[src/rtl/commfifo_apb_master.sv]
// commfifo_apb_master: polled APB requester moving tx/rx bytes to the commfifo completer; define COMMFIFO_MASTER_TIMEOUT_EN for an ACCESS wait-state timeout
module commfifo_apb_master #(
  parameter int POLL_GAP = 4
`ifdef COMMFIFO_MASTER_TIMEOUT_EN
  , parameter int TIMEOUT = 255
`endif
) (
  input  logic        PCLK,
  input  logic        PRESETn,
  output logic        PSEL,
  output logic [9:0]  PADDR,
  output logic        PENABLE,
  output logic        PWRITE,
  output logic [31:0] PWDATA,
  input  logic [31:0] PRDATA,
  input  logic        PREADY,
  input  logic        PSLVERR,
  input  logic        i_tx_valid,
  input  logic [7:0]  i_tx_data,
  output logic        o_tx_ready,
  output logic        o_rx_valid,
  output logic [7:0]  o_rx_data,
  input  logic        i_rx_ready,
  output logic        o_err,
  input  logic        i_err_clr
);
  typedef enum logic [1:0] {IDLE, SETUP, ACCESS} state_t;
  state_t state_q, state_d;
  logic [9:0] paddr_q, paddr_d;
  logic [31:0] pwdata_q, pwdata_d;
  logic [7:0] tx_data_q, tx_data_d, rx_data_q, rx_data_d, tx_gap_q, tx_gap_d, rx_gap_q, rx_gap_d;
  logic pwrite_q, pwrite_d, op_tx_q, op_tx_d, last_tx_q, last_tx_d;
  logic tx_full_q, tx_full_d, rx_valid_q, rx_valid_d, err_q, err_d;
  logic tx_acc, rx_rel, tx_pend, rx_pend, sel_tx, fail, err_set, abort;
  logic unused;
  assign unused = ^PRDATA[31:8];
`ifdef COMMFIFO_MASTER_TIMEOUT_EN
  logic [7:0] to_cnt_q, to_cnt_d;
  assign to_cnt_d = (state_q == ACCESS && !PREADY) ? to_cnt_q + 8'd1 : 8'd0;
  assign abort = state_q == ACCESS && !PREADY && to_cnt_q == 8'(TIMEOUT - 1);
  always_ff @(posedge PCLK or negedge PRESETn)
    if (!PRESETn) to_cnt_q <= 8'd0;
    else to_cnt_q <= to_cnt_d;
`else
  assign abort = 1'b0;
`endif
  assign PSEL = state_q != IDLE;
  assign PENABLE = state_q == ACCESS;
  assign PADDR = paddr_q;
  assign PWRITE = pwrite_q;
  assign PWDATA = pwdata_q;
  assign o_tx_ready = ~tx_full_q;
  assign o_rx_valid = rx_valid_q;
  assign o_rx_data = rx_data_q;
  assign o_err = err_q;
  always_comb begin
    state_d = state_q;
    paddr_d = paddr_q;
    pwrite_d = pwrite_q;
    pwdata_d = pwdata_q;
    op_tx_d = op_tx_q;
    last_tx_d = last_tx_q;
    rx_data_d = rx_data_q;
    err_set = 1'b0;
    tx_acc = i_tx_valid & ~tx_full_q;
    rx_rel = rx_valid_q & i_rx_ready;
    tx_full_d = tx_full_q | tx_acc;
    tx_data_d = tx_acc ? i_tx_data : tx_data_q;
    rx_valid_d = rx_valid_q & ~rx_rel;
    tx_gap_d = tx_gap_q - 8'(tx_gap_q != 8'd0);
    rx_gap_d = rx_gap_q - 8'(rx_gap_q != 8'd0);
    tx_pend = (tx_full_q | tx_acc) & (tx_gap_q <= 8'd1);
    rx_pend = (~rx_valid_q | rx_rel) & (rx_gap_q <= 8'd1);
    sel_tx = tx_pend & (~rx_pend | ~last_tx_q);
    fail = (PREADY & PSLVERR) | abort;
    case (state_q)
      IDLE: if (tx_pend | rx_pend) begin
        state_d = SETUP;
        op_tx_d = sel_tx;
        last_tx_d = sel_tx;
        paddr_d = sel_tx ? 10'd2 : 10'd1;
        pwrite_d = 1'b0;
        pwdata_d = 32'd0;
      end
      SETUP: state_d = ACCESS;
      ACCESS: if (fail) begin
        state_d = IDLE;
        err_set = 1'b1;
        tx_full_d = op_tx_q ? 1'b0 : tx_full_d;
      end else if (PREADY && paddr_q != 10'd0) begin
        err_set = PRDATA[1];
        state_d = PRDATA[0] ? SETUP : IDLE;
        paddr_d = PRDATA[0] ? 10'd0 : paddr_q;
        pwrite_d = PRDATA[0] & op_tx_q;
        pwdata_d = (PRDATA[0] & op_tx_q) ? {24'd0, tx_data_q} : 32'd0;
        tx_gap_d = (!PRDATA[0] && op_tx_q) ? 8'(POLL_GAP) : tx_gap_d;
        rx_gap_d = (!PRDATA[0] && !op_tx_q) ? 8'(POLL_GAP) : rx_gap_d;
      end else if (PREADY) begin
        state_d = IDLE;
        tx_full_d = op_tx_q ? 1'b0 : tx_full_d;
        rx_valid_d = op_tx_q ? rx_valid_d : 1'b1;
        rx_data_d = op_tx_q ? rx_data_q : PRDATA[7:0];
      end
      default: state_d = IDLE;
    endcase
    err_d = err_set | (err_q & ~i_err_clr);
  end
  always_ff @(posedge PCLK or negedge PRESETn)
    if (!PRESETn) begin
      state_q <= IDLE;
      paddr_q <= 10'd0;
      pwrite_q <= 1'b0;
      pwdata_q <= 32'd0;
      op_tx_q <= 1'b0;
      last_tx_q <= 1'b0;
      tx_full_q <= 1'b0;
      tx_data_q <= 8'd0;
      rx_valid_q <= 1'b0;
      rx_data_q <= 8'd0;
      err_q <= 1'b0;
      tx_gap_q <= 8'd0;
      rx_gap_q <= 8'd0;
    end else begin
      state_q <= state_d;
      paddr_q <= paddr_d;
      pwrite_q <= pwrite_d;
      pwdata_q <= pwdata_d;
      op_tx_q <= op_tx_d;
      last_tx_q <= last_tx_d;
      tx_full_q <= tx_full_d;
      tx_data_q <= tx_data_d;
      rx_valid_q <= rx_valid_d;
      rx_data_q <= rx_data_d;
      err_q <= err_d;
      tx_gap_q <= tx_gap_d;
      rx_gap_q <= rx_gap_d;
    end
endmodule
[config.mk]
export PLATFORM = asap7
export DESIGN_NAME = commfifo_apb_master
export DESIGN_NICKNAME = d
export VERILOG_FILES = /design/src/rtl/commfifo_apb_master.sv
export SDC_FILE = /design/constraint.sdc
export NUM_CORES = 1
export LEC_CHECK = 0
export ABC_AREA = 0
export BUFFER_PORTS_ARGS = -buffer_cell BUFx4_ASAP7_75t_R
export CORE_ASPECT_RATIO = 0.8
export CORE_MARGIN = 1
export CORE_UTILIZATION = 47
export CORNER = TC
export CTS_BUF_LIST = BUFx4_ASAP7_75t_R BUFx8_ASAP7_75t_R
export DETAILED_ROUTE_END_ITERATION = 8
export PLACE_DENSITY = 0.79
export RECOVER_POWER = 25
export SLEW_MARGIN = 20
export SYNTH_ARGS = -nofsm -noshare
export SYNTH_HDL_FRONTEND = slang
export SYNTH_SLANG_ARGS = --single-unit
[constraint.sdc]
# times in ps, capacitances in fF
create_clock -name PCLK -period 250 [get_ports PCLK]
set_input_delay 50 -clock PCLK [delete_from_list [all_inputs] [get_ports PCLK]]
set_output_delay 50 -clock PCLK [all_outputs]
set_load 5 [all_outputs]
[asap7_excerpts/config.mk]
# Some lines of asap7/config.mk
# A value set with ?= is a default, which the design's own settings replace.
export DONT_USE_CELLS          = *x1p*_ASAP7* *xp*_ASAP7*
export DONT_USE_CELLS          += SDF* ICG*
export PLACE_DENSITY ?= 0.60
export MIN_ROUTING_LAYER       ?= M2
export MIN_CLK_ROUTING_LAYER   ?= M4
export MAX_ROUTING_LAYER       ?= M7
[asap7_excerpts/tech.lef]
# Some lines of asap7/lef/asap7_tech_1x_201209.lef
LAYER M1
  TYPE ROUTING ;
  DIRECTION VERTICAL ;
  PITCH 0.036 ;
  WIDTH 0.018 ;
END M1
LAYER M2
  TYPE ROUTING ;
  DIRECTION HORIZONTAL ;
  WIDTH 0.018 ;
  PITCH 0.045 0.036 ;
END M2
LAYER M3
  TYPE ROUTING ;
  DIRECTION VERTICAL ;
  PITCH 0.036 ;
  WIDTH 0.018 ;
END M3
LAYER M4
  TYPE ROUTING ;
  DIRECTION HORIZONTAL ;
  PITCH 0.048 ;
  WIDTH 0.024 ;
END M4
LAYER M5
  TYPE ROUTING ;
  DIRECTION VERTICAL ;
  PITCH 0.048 ;
  WIDTH 0.024 ;
END M5
LAYER M6
  TYPE ROUTING ;
  DIRECTION HORIZONTAL ;
  PITCH 0.064 ;
  WIDTH 0.032 ;
END M6
LAYER M7
  TYPE ROUTING ;
  DIRECTION VERTICAL ;
  PITCH 0.064 ;
  WIDTH 0.032 ;
  TYPE ROUTING ;
  DIRECTION VERTICAL ;
END M7
# Some lines of asap7/lef/asap7sc7p5t_28_R_1x_220121a.lef
SITE asap7sc7p5t
  CLASS CORE ;
  SIZE 0.054 BY 0.270 ;
END asap7sc7p5t
[asap7_excerpts/setRC.tcl]
# Some lines of asap7/setRC.tcl
# kohm/um and fF/um, for estimates until the routed wires are extracted.
set_layer_rc -layer M2 -resistance 4.62311E-02 -capacitance 1.84542E-01
set_layer_rc -layer M3 -resistance 3.63251E-02 -capacitance 1.53955E-01
set_layer_rc -layer M4 -resistance 2.03083E-02 -capacitance 1.89434E-01
set_layer_rc -layer M5 -resistance 1.93005E-02 -capacitance 1.71593E-01
set_layer_rc -layer M6 -resistance 1.18619E-02 -capacitance 1.76146E-01
set_layer_rc -layer M7 -resistance 1.25311E-02 -capacitance 1.47030E-01
set_wire_rc -signal -resistance 3.23151E-02 -capacitance 1.73323E-01
set_wire_rc -clock -resistance 5.13971E-02 -capacitance 1.44549E-01
[asap7_excerpts/cells.lib]
/* Parts of the Liberty data used for synthesis and timing (excerpt, values as in the source).
   Cells: for some kinds of gate, the type with the most instances after synthesis of run 1. It also
   covers part of the worst setup path after synthesis of run 1. Some of that path's arcs have their
   delay table, in full. Units and nominal conditions, the same in each file, are given once.
   Everything else is left out. */
/* asap7/lib/NLDM/asap7sc7p5t_INVBUF_RVT_TT_nldm_220122.lib.gz */
library (asap7sc7p5t_INVBUF_RVT_TT_nldm_211120) {
  delay_model : table_lookup;
  capacitive_load_unit (1,ff);
  leakage_power_unit : "1pW";
  time_unit : "1ps";
  voltage_unit : "1V";
  input_threshold_pct_fall : 50;
  input_threshold_pct_rise : 50;
  nom_temperature : 25;
  nom_voltage : 0.7;
  output_threshold_pct_fall : 50;
  output_threshold_pct_rise : 50;
  slew_lower_threshold_pct_fall : 10;
  slew_lower_threshold_pct_rise : 10;
  slew_upper_threshold_pct_fall : 90;
  slew_upper_threshold_pct_rise : 90;
  operating_conditions (PVT_0P7V_25C) {
    process : 1;
    temperature : 25;
    voltage : 0.7;
  }
  lu_table_template (delay_template_7x7_x1) {
    variable_1 : input_net_transition;
    variable_2 : total_output_net_capacitance;
  }
  cell (BUFx2_ASAP7_75t_R) {
    area : 0.0729;
    leakage_power () {
      value : 136.426;
    }
    pin (Y) {
      direction : output;
      function : "A";
    }
    pin (A) {
      direction : input;
      capacitance : 0.534279;
      rise_capacitance : 0.534279;
      fall_capacitance : 0.53423;
    }
  }
  cell (INVx1_ASAP7_75t_R) {
    area : 0.04374;
    leakage_power () {
      value : 51.1588;
    }
    pin (Y) {
      direction : output;
      function : "!A";
      timing () {
        related_pin : "A";
        timing_sense : negative_unate;
        timing_type : combinational;
        cell_fall (delay_template_7x7_x1) {
          index_1 ("5, 10, 20, 40, 80, 160, 320");
          index_2 ("0.72, 1.44, 2.88, 5.76, 11.52, 23.04, 46.08");
          values ( \
            "6.00518, 8.39622, 13.0781, 22.4237, 41.1426, 78.379, 153.031", \
            "7.71302, 10.1596, 14.8368, 24.1492, 42.761, 80.0613, 154.617", \
            "10.1061, 13.3743, 18.4017, 27.697, 46.399, 83.5346, 158.105", \
            "13.269, 17.8226, 24.5832, 35.049, 53.655, 90.7296, 165.181", \
            "17.3575, 23.7179, 33.1966, 47.1425, 68.0362, 105.158, 179.514", \
            "22.5185, 31.2389, 44.3655, 63.7283, 92.1292, 134.491, 208.906", \
            "28.6074, 40.4989, 58.5851, 85.3283, 124.678, 182.428, 267.697" \
          );
        }
      }
    }
    pin (A) {
      direction : input;
      capacitance : 0.619928;
      rise_capacitance : 0.619928;
      fall_capacitance : 0.619647;
    }
  }
}
/* asap7/lib/NLDM/asap7sc7p5t_OA_RVT_TT_nldm_211120.lib.gz */
library (asap7sc7p5t_OA_RVT_TT_nldm_211120) {
  lu_table_template (delay_template_7x7_x1) {
    variable_1 : input_net_transition;
    variable_2 : total_output_net_capacitance;
  }
  cell (OA211x2_ASAP7_75t_R) {
    area : 0.11664;
    pin (Y) {
      direction : output;
      function : "(A1 * B * C) + (A2 * B * C)";
      timing () {
        related_pin : "A2";
        timing_sense : positive_unate;
        timing_type : combinational;
        cell_fall (delay_template_7x7_x1) {
          index_1 ("5, 10, 20, 40, 80, 160, 320");
          index_2 ("1.44, 2.88, 5.76, 11.52, 23.04, 46.08, 92.16");
          values ( \
            "31.5578, 35.5282, 41.8861, 52.5695, 72.0952, 109.872, 184.95", \
            "32.887, 36.8456, 43.1907, 53.945, 73.4635, 111.245, 186.321", \
            "35.7935, 39.7477, 46.1009, 56.8596, 76.3913, 114.163, 189.254", \
            "42.454, 46.3592, 52.7151, 63.1819, 82.8913, 120.75, 195.743", \
            "53.2941, 57.3994, 63.9327, 74.7721, 94.315, 132.015, 206.982", \
            "68.507, 72.948, 79.8174, 90.9587, 110.754, 148.618, 223.711", \
            "90.3945, 95.163, 102.684, 114.278, 134.36, 172.45, 247.637" \
          );
        }
      }
    }
    pin (A1) {
      direction : input;
      capacitance : 0.488092;
      rise_capacitance : 0.483123;
      fall_capacitance : 0.488092;
    }
    pin (A2) {
      direction : input;
      capacitance : 0.516908;
      rise_capacitance : 0.516651;
      fall_capacitance : 0.516908;
    }
    pin (B) {
      direction : input;
      capacitance : 0.393812;
      rise_capacitance : 0.393812;
      fall_capacitance : 0.387549;
    }
    pin (C) {
      direction : input;
      capacitance : 0.404454;
      rise_capacitance : 0.404454;
      fall_capacitance : 0.395856;
    }
  }
}
/* asap7/lib/NLDM/asap7sc7p5t_SEQ_RVT_TT_nldm_220123.lib */
library (asap7sc7p5t_SEQ_RVT_TT_nldm_220123) {
  lu_table_template (delay_template_7x7) {
    variable_1 : input_net_transition;
    variable_2 : total_output_net_capacitance;
  }
  cell (DFFASRHQNx1_ASAP7_75t_R) {
    area : 0.37908;
    leakage_power () {
      value : 288.555;
    }
    pin (QN) {
      direction : output;
      function : "IQN";
      timing () {
        related_pin : "CLK";
        timing_sense : non_unate;
        timing_type : rising_edge;
        cell_rise (delay_template_7x7) {
          index_1 ("5, 10, 20, 40, 80, 160, 320");
          index_2 ("0.72, 1.44, 2.88, 5.76, 11.52, 23.04, 46.08");
          values ( \
            "51.286, 56.4726, 65.0016, 79.1087, 103.387, 149.391, 240.437", \
            "53.0107, 58.1956, 66.7304, 80.8384, 105.117, 151.12, 242.151", \
            "56.3661, 61.5683, 70.0939, 84.197, 108.496, 154.343, 245.679", \
            "61.9452, 67.1315, 75.668, 89.7751, 114.05, 160.054, 251.087", \
            "69.8395, 75.034, 83.5705, 97.6775, 121.97, 167.944, 259.157", \
            "80.5917, 85.7686, 94.3048, 108.414, 132.658, 178.637, 269.669", \
            "94.6007, 99.7828, 108.309, 122.414, 146.703, 192.672, 283.54" \
          );
        }
      }
    }
    pin (CLK) {
      direction : input;
      capacitance : 0.462899;
      rise_capacitance : 0.462899;
      fall_capacitance : 0.461096;
    }
    pin (D) {
      direction : input;
      capacitance : 0.561679;
      rise_capacitance : 0.561679;
      fall_capacitance : 0.558755;
    }
    pin (RESETN) {
      direction : input;
      capacitance : 0.73979;
      rise_capacitance : 0.73979;
      fall_capacitance : 0.737324;
    }
    pin (SETN) {
      direction : input;
      capacitance : 1.07945;
      rise_capacitance : 1.07724;
      fall_capacitance : 1.07945;
    }
    ff (IQN,IQNN) {
      clear : "!SETN";
      clocked_on : "CLK";
      next_state : "!D";
      preset : "!RESETN";
    }
  }
}
* Use of the excerpt's cells after synthesis of run 1
** Instances and area
- DFFASRHQNx1 :: count 49, area 18.575 sq um
- INVx1 :: count 44, area 1.925 sq um
- BUFx2 :: count 34, area 2.479 sq um
- OA211x2 :: count 3, area 0.350 sq um
- other types (25) :: count 135, area 13.341 sq um
- total :: count 265, area 36.669 sq um

* Worst setup path after synthesis of run 1, arc by arc
No wires, ideal clock.
** Start of the path
- Path type :: register to register
- Launch clock arrival :: 0.0 ps
** Arcs
- DFFASRHQNx1 :: arc CLK->QN, edge in and out rise->rise, input transition 0.0 ps, fanout 2, load capacitance 5.53 fF, arc delay 76.3 ps, output arrival 76.3 ps
- BUFx2 :: arc A->Y, edge in and out rise->rise, input transition 61.4 ps, fanout 10, load capacitance 5.88 fF, arc delay 41.4 ps, output arrival 117.6 ps
- INVx1 :: arc A->Y, edge in and out rise->fall, input transition 30.5 ps, fanout 1, load capacitance 0.52 fF, arc delay 10.7 ps, output arrival 128.3 ps
- OA211x2 :: arc A2->Y, edge in and out fall->fall, input transition 11.2 ps, fanout 4, load capacitance 2.66 fF, arc delay 36.6 ps, output arrival 164.9 ps
- OA21x2 :: arc A1->Y, edge in and out fall->fall, input transition 19.8 ps, fanout 3, load capacitance 3.56 fF, arc delay 32.4 ps, output arrival 197.3 ps
- OA211x2 :: arc B->Y, edge in and out fall->fall, input transition 18.4 ps, fanout 1, load capacitance 0.57 fF, arc delay 37.2 ps, output arrival 234.5 ps
- AO21x2 :: arc B->Y, edge in and out fall->fall, input transition 12.6 ps, fanout 1, load capacitance 0.56 fF, arc delay 25.2 ps, output arrival 259.6 ps
** At the end point
- Arrival time :: 259.6 ps
- Required time :: 241.4 ps
- Slack :: -18.2 ps

==> results.cfg, run 1 <==
[power]
internal_power_w = 0.000624
p_seq_share_pct = 35.0
switchingPower_w = 0.000394
power_density_nw_per_um2 = 21400
swShare_pct = 38.7
p_comb_share_pct = 52.4
total_power_w = 0.00102
ir_drop_v = 0.00648
p_leak_nw = 36.5
clkPwrFrac_pct = 12.5

[timing]
setup_violations = 2
hold_violations = 0
period_share_pct = 102
setup_ws_ps = -5.35
fin_setup_tns_ps = -8.92
max_slew_margin_pct = 33.6
tightest_slew_ps = 213
rsz0062_at_grt = true
fmax_mhz = 3920
period_minus_slack_ps = 255
finalClockSkew_ps = 3.87
slew_violations = 0

[worst_setup_path]
cpMaxStageDelayCell = DFFASRHQNx1
crit_path_max_fanout = 3
crit_buf_inv = 3
critPathArrivalTime_ps = 205
timing.rr.end = PWDATA[1]$_DFFE_PN0P_
end_kind = output port
cp.required_ps = 200
r2r_cells = 6
path_cells = BUFx3, INVx3, AND2x4, BUFx6f
crit_path_start_kind = register
critPathKind = register to output port
cp_top_family = flip-flops
regToRegStartpoint = state_q[1]$_DFFE_PN0P_
critPathMaxStageDelay_ps = 68
r2r_setup_slack_ps = 3

[floorplanning]
die_y_um = 9.90
num_io_pins = 103
die_x_um = 11.9
die_area_um2 = 118
std_cell_rows = 28
core_area_um2 = 74.3
start_util_pct = 49.4

[clock_network]
clock_sink_count = 49
cts_made_buffers = 5
clk_latency_ps = 59
htreeDepth = 2
cts_buffer_depth = 2
clockRootBuffer = BUFx4
cts_tree = done
clk_pin_slew_ps = 31

[run_status]
failed_checks = setup timing
status = complete, but fails checks

[place]
portBuffers = 46
dp_cells = 428
gp_congestion = 0.554
dp_hpwl_um = 505

[detailed_routing]
num_vias = 2569
wirelength_um = 656
viasPerCell = 5.79
drc = 0
drt-pass1-iter-count = 4
detail-route-antenna-nets = 0
drtIter0Drc = 35
routedWlPerCell_um = 1.48

[logic_synthesis]
synth_area_um2 = 36.7
ys_seq_area_share_pct = 50.7
synth_cells = 265
ys_seq_elements = 49
yosysWarningCount = 1
synth_cell_types = 29
synth.avg_cell_area_um2 = 0.138

[worst_hold_path]
hold_start = PRDATA[3]
hold_path_class = input pin to register
min_to = o_rx_data[3]$_DFFE_PN0P_
whs_path_depth = 2

[grt]
grt_pass1_wl_um = 1070
gr-total-overflow = 0
grt_use_total_pct = 6.90
grt_pass1_vias = 2464
grt_max_degree = 50

[finish]
fin_nets = 434
area_delta_synth_final_pct = 29.9
antenna_cells = 0
final-instance-count-excl-fill = 444
drive_gt1_share_pct = 34.8
fillers = 402
multi_input_area_um2 = 13.5
seq_area_um2 = 18.6

[job]
maxCapViolations = 0
[area by class of cell]
class	instances	area share, %
Multi-Input combinational cell	132	28.3
Clock inverter	3	1.07
Timing Repair Buffer	72	15.2
Inverter	46	4.44
Clock buffer	5	1.07
Sequential cell	49	39.0
Tie cell	81	7.44
Tap cell	56	3.43
[cells in the mapped netlist]
cell type | instances | area [µm²]
DFFASRHQNx1 | 49 | 18.6
INVx1 | 44 | 1.92
BUFx2 | 34 | 2.48
AND3x1 | 26 | 2.27
AO21x1 | 19 | 1.66
AND2x2 | 14 | 1.22
NAND2x1 | 12 | 1.05
AO21x2 | 10 | 1.02
NOR2x1 | 10 | 0.875
OA21x2 | 8 | 0.816
AOI21x1 | 6 | 0.700
XNOR2x2 | 6 | 0.962
OA211x2 | 3 | 0.350
OAI21x1 | 3 | 0.350
OR3x1 | 3 | 0.262
AND4x2 | 2 | 0.233
AND5x2 | 2 | 0.583
AO32x1 | 2 | 0.233
OR2x2 | 2 | 0.175
AND4x1 | 1 | 0.102
BUFx3 | 1 | 0.0875
BUFx6f | 1 | 0.146
INVx2 | 1 | 0.0583
INVx3 | 1 | 0.0729
NOR2x2 | 1 | 0.146
OR4x1 | 1 | 0.102
OR5x1 | 1 | 0.117
TIEHIx1 | 1 | 0.0437
TIELOx1 | 1 | 0.0437
[cell usage in the layout, fill, tap and decap left out, types with 9 or more instances in the layout]
| cell | n |
|---|---|
| BUFx3 | 22 |
| TIELOx1 | 32 |
| AO21x1 | 19 |
| NAND2x1 | 12 |
| TIEHIx1 | 49 |
| NOR2x1 | 9 |
| INVx1 | 42 |
| DFFASRHQNx1 | 49 |
| AND3x1 | 26 |
| AO21x2 | 10 |
| AND2x2 | 11 |
| BUFx4 | 48 |
[worst max-delay path by stage]
stage | startpoint | to | slack, ps | depth (start not counted)
global placement | PREADY | rx_gap_q[2]$_DFF_PN0_ | 3 | 6
CTS | state_q[1]$_DFFE_PN0P_ | PENABLE | -3 | 4
floorplan | tx_full_q$_DFF_PN0_ | PADDR[1]$_DFFE_PN0P_ | -11 | 6
global route | state_q[1]$_DFFE_PN0P_ | PENABLE | -11 | 4
detailed placement | PREADY | PWDATA[5]$_DFFE_PN0P_ | 1 | 6
finish | state_q[1]$_DFFE_PN0P_ | PENABLE | -5 | 4
[registers in the layout (all words and copies together), names as in the netlist]
name        count
rx_gap_q        8
o_rx_data       8
PWRITE          1
PWDATA          8
state_q         2
PADDR           2
last_tx_q       1
tx_data_q       8
tx_gap_q        8
tx_full_q       1
o_rx_valid      1
o_err           1
[logic make-up (layout without fill, tap and decap cells)]
logic type	count (synthesis)	count (layout)	synth area share, %
buffers and inverters	82	126	13.0
AO/OA/AOI/OAI	51	51	14.0
XOR/XNOR	6	6	2.62
other	2	81	0.239
AND/OR/NAND/NOR	75	75	19.5
flip-flops	49	49	50.7
[power by group through the flow]
stage / Clock (W) / Sequential (W) / Combinational, W
after CTS: 0.000130 / 0.000357 / 0.000519
after detailed placement: 0 / 0.000364 / 0.000504
final: 0.000128 / 0.000357 / 0.000534
after floorplan: 0 / 0.000376 / 0.000356
after global routing: 0.000135 / 0.000362 / 0.000557
after global placement: 0 / 0.000363 / 0.000499
[per-layer routing]
metal,routed length (µm),GRT usage (%),share of wire (%)
M2,230,15.1,35
M3,315,13.7,48
M4,75,2.64,11
M5,34,2.39,5.2
M6,0,0,0
M7,0,0,0
[metrics by stage]
stage	hold WS, ps	setup slack [ps]	utilization, %	cell area [µm²]
3_5_place_dp	66.1	1.22	61.0	45.3
6_report	13.3	-5.35	64.1	47.6
5_1_grt	12.9	-10.6	64.1	47.6
2_1_floorplan	28.8	-10.6	-	40.2
4_1_cts	9.85	-2.67	63.0	46.8
3_3_place_gp	66.3	3.32	61.0	45.3
[worst reg2reg max path: stages, from the launching register on]
cell,delay [ps]
DFFASRHQNx1,68
BUFx3,28
OR3x1,39
BUFx6f,23
NOR2x2,25
AND3x1,34
AO21x2,17
[what timing repair did]
action                                  4_1_cts  5_1_grt
setup buffers                                 2        6
endpoints found under the setup margin        2       30
gates resized for setup                       9        5
pin swaps                                     1        7
hold buffers                                  0        0
No activity file was read; power rests on OpenSTA's default activity.
==> inputs of run 2 (changes only) <==
- CORE_ASPECT_RATIO: 0.8 -> 1.1
- CORE_MARGIN: 1 -> 0.5
- clock period: 250 -> 230 ps (I/O delays scaled with it)
==> results.cfg, run 2 (synthesis results as in run 1) <==
[floorplanning]
core_area_um2 = 76.8
num_io_pins = 103
start_util_pct = 47.7
die_x_um = 9.42
die_area_um2 = 96.7
std_cell_rows = 34
die_y_um = 10.3

[worst_setup_path]
timing.rr.end = PWDATA[7]$_DFFE_PN0P_
cp.required_ps = 184
critPathKind = register to output port
cp_top_family = flip-flops
crit_path_max_fanout = 4
r2r_cells = 6
crit_path_start_kind = register
r2r_setup_slack_ps = -15
cpMaxStageDelayCell = DFFASRHQNx1
path_cells = BUFx3, AND2x4, INVx3, BUFx6f
crit_buf_inv = 3
regToRegStartpoint = state_q[1]$_DFFE_PN0P_
end_kind = output port
critPathMaxStageDelay_ps = 67
critPathArrivalTime_ps = 202

[detailed_routing]
detail-route-antenna-nets = 0
viasPerCell = 5.51
num_vias = 2649
drc = 0
wirelength_um = 652
routedWlPerCell_um = 1.36
drtIter0Drc = 22
drt-pass1-iter-count = 4

[power]
power_density_nw_per_um2 = 23100
ir_drop_v = 0.00729
p_leak_nw = 40.9
total_power_w = 0.00116

[place]
gp_congestion = 0.516
dp_cells = 456
dp_hpwl_um = 488
portBuffers = 46
place_area_um2 = 47.2

[grt]
grt_max_degree = 50
gr-total-overflow = 0
grt_pass1_vias = 2610
grt_use_total_pct = 8.70
grt_pass1_wl_um = 1100

[timing]
setup_ws_ps = -17.9
period_minus_slack_ps = 248
rsz0062_at_grt = true
setup_violations = 38
fmax_mhz = 4030
fin_setup_tns_ps = -366
slew_violations = 0
period_share_pct = 108
finalClockSkew_ps = 3.74
tightest_slew_ps = 207
max_slew_margin_pct = 35.3
hold_violations = 0

[finish]
drive_gt1_share_pct = 39.0
fillers = 409
final-instance-count-excl-fill = 481
final_cell_mix = DFFASRHQNx1 (49), TIEHIx1 (49), BUFx4 (45), BUFx3 (45), INVx1 (41)
seq_area_um2 = 18.6
fin_nets = 459
fin_area_um2 = 50.2
area_delta_synth_final_pct = 36.8
multi_input_area_um2 = 13.7
antenna_cells = 0

[clock_network]
cts_tree = done
cts_buffer_depth = 2
clock_sink_count = 49
clockRootBuffer = BUFx4
clk_pin_slew_ps = 30
clk_latency_ps = 58
cts_made_buffers = 5
htreeDepth = 2

[worst_hold_path]
hold_path_class = input pin to register
min_to = o_rx_data[7]$_DFFE_PN0P_
whs_path_depth = 2
hold_start = PRDATA[7]

[run_status]
status = complete, but fails checks
failed_checks = setup timing

[job]
maxCapViolations = 0
-- run 2: what timing repair did --
| action | 4_1_cts | 5_1_grt |
|---|---|---|
| endpoints found under the setup margin | 31 | 42 |
| pin swaps | 16 | 4 |
| setup buffers | 14 | 1 |
| gates resized for setup | 20 | 2 |
| hold buffers | 0 | 0 |
| gates cloned | 3 | 0 |
| endpoints found under the hold margin | 0 | 0 |
-- run 2: area by class of cell --
class / instances / share of cell area [%]
clock inverter: 3 / 0.523
timing repair buffer: 96 / 18.9
sequential: 49 / 37.0
tie: 81 / 7.06
clock buffer: 5 / 1.02
inverter: 46 / 4.24
tap: 68 / 3.95
multi-input combinational: 133 / 27.2
-- run 2: report_power, final --
group	internal, W	leakage [nW]	switching [W]
registers	0.000338	8.05	0.0000466
logic	0.000336	31.9	0.000306
clock network	0.0000465	0.904	0.0000873
-- run 2: worst max path at each step --
stage	start	end	cells after the start
finish	state_q[0]$_DFFE_PN0P_	PSEL	4
global route	state_q[1]$_DFFE_PN0P_	PENABLE	4
CTS	state_q[1]$_DFFE_PN0P_	PENABLE	4
detailed placement	PREADY	rx_gap_q[2]$_DFF_PN0_	6
global placement	rx_gap_q[2]$_DFF_PN0_	PADDR[1]$_DFFE_PN0P_	5
floorplan	tx_full_q$_DFF_PN0_	PADDR[1]$_DFFE_PN0P_	6
-- run 2: layer usage --
layer / global-route usage [%] / up-vias / wire, µm
M7: 0 / - / 0
M2: 17.4 / 1402 / 212
M5: 3.60 / 0 / 38
M1: - / 1028 / -
M3: 18.8 / 160 / 346
M6: 0 / 0 / 0
M4: 2.47 / 59 / 54
-- run 2: through the flow --
stage	hold slack, ps	worst slack (ps)	util [%]
floorplan	24.8	-30.6	-
global placement	65.8	-6.29	61.5
detailed placement	66.8	-6.59	61.5
CTS	5.27	-15.8	65.3
global route	8.08	-22.8	65.3
finish	10.1	-17.9	65.3
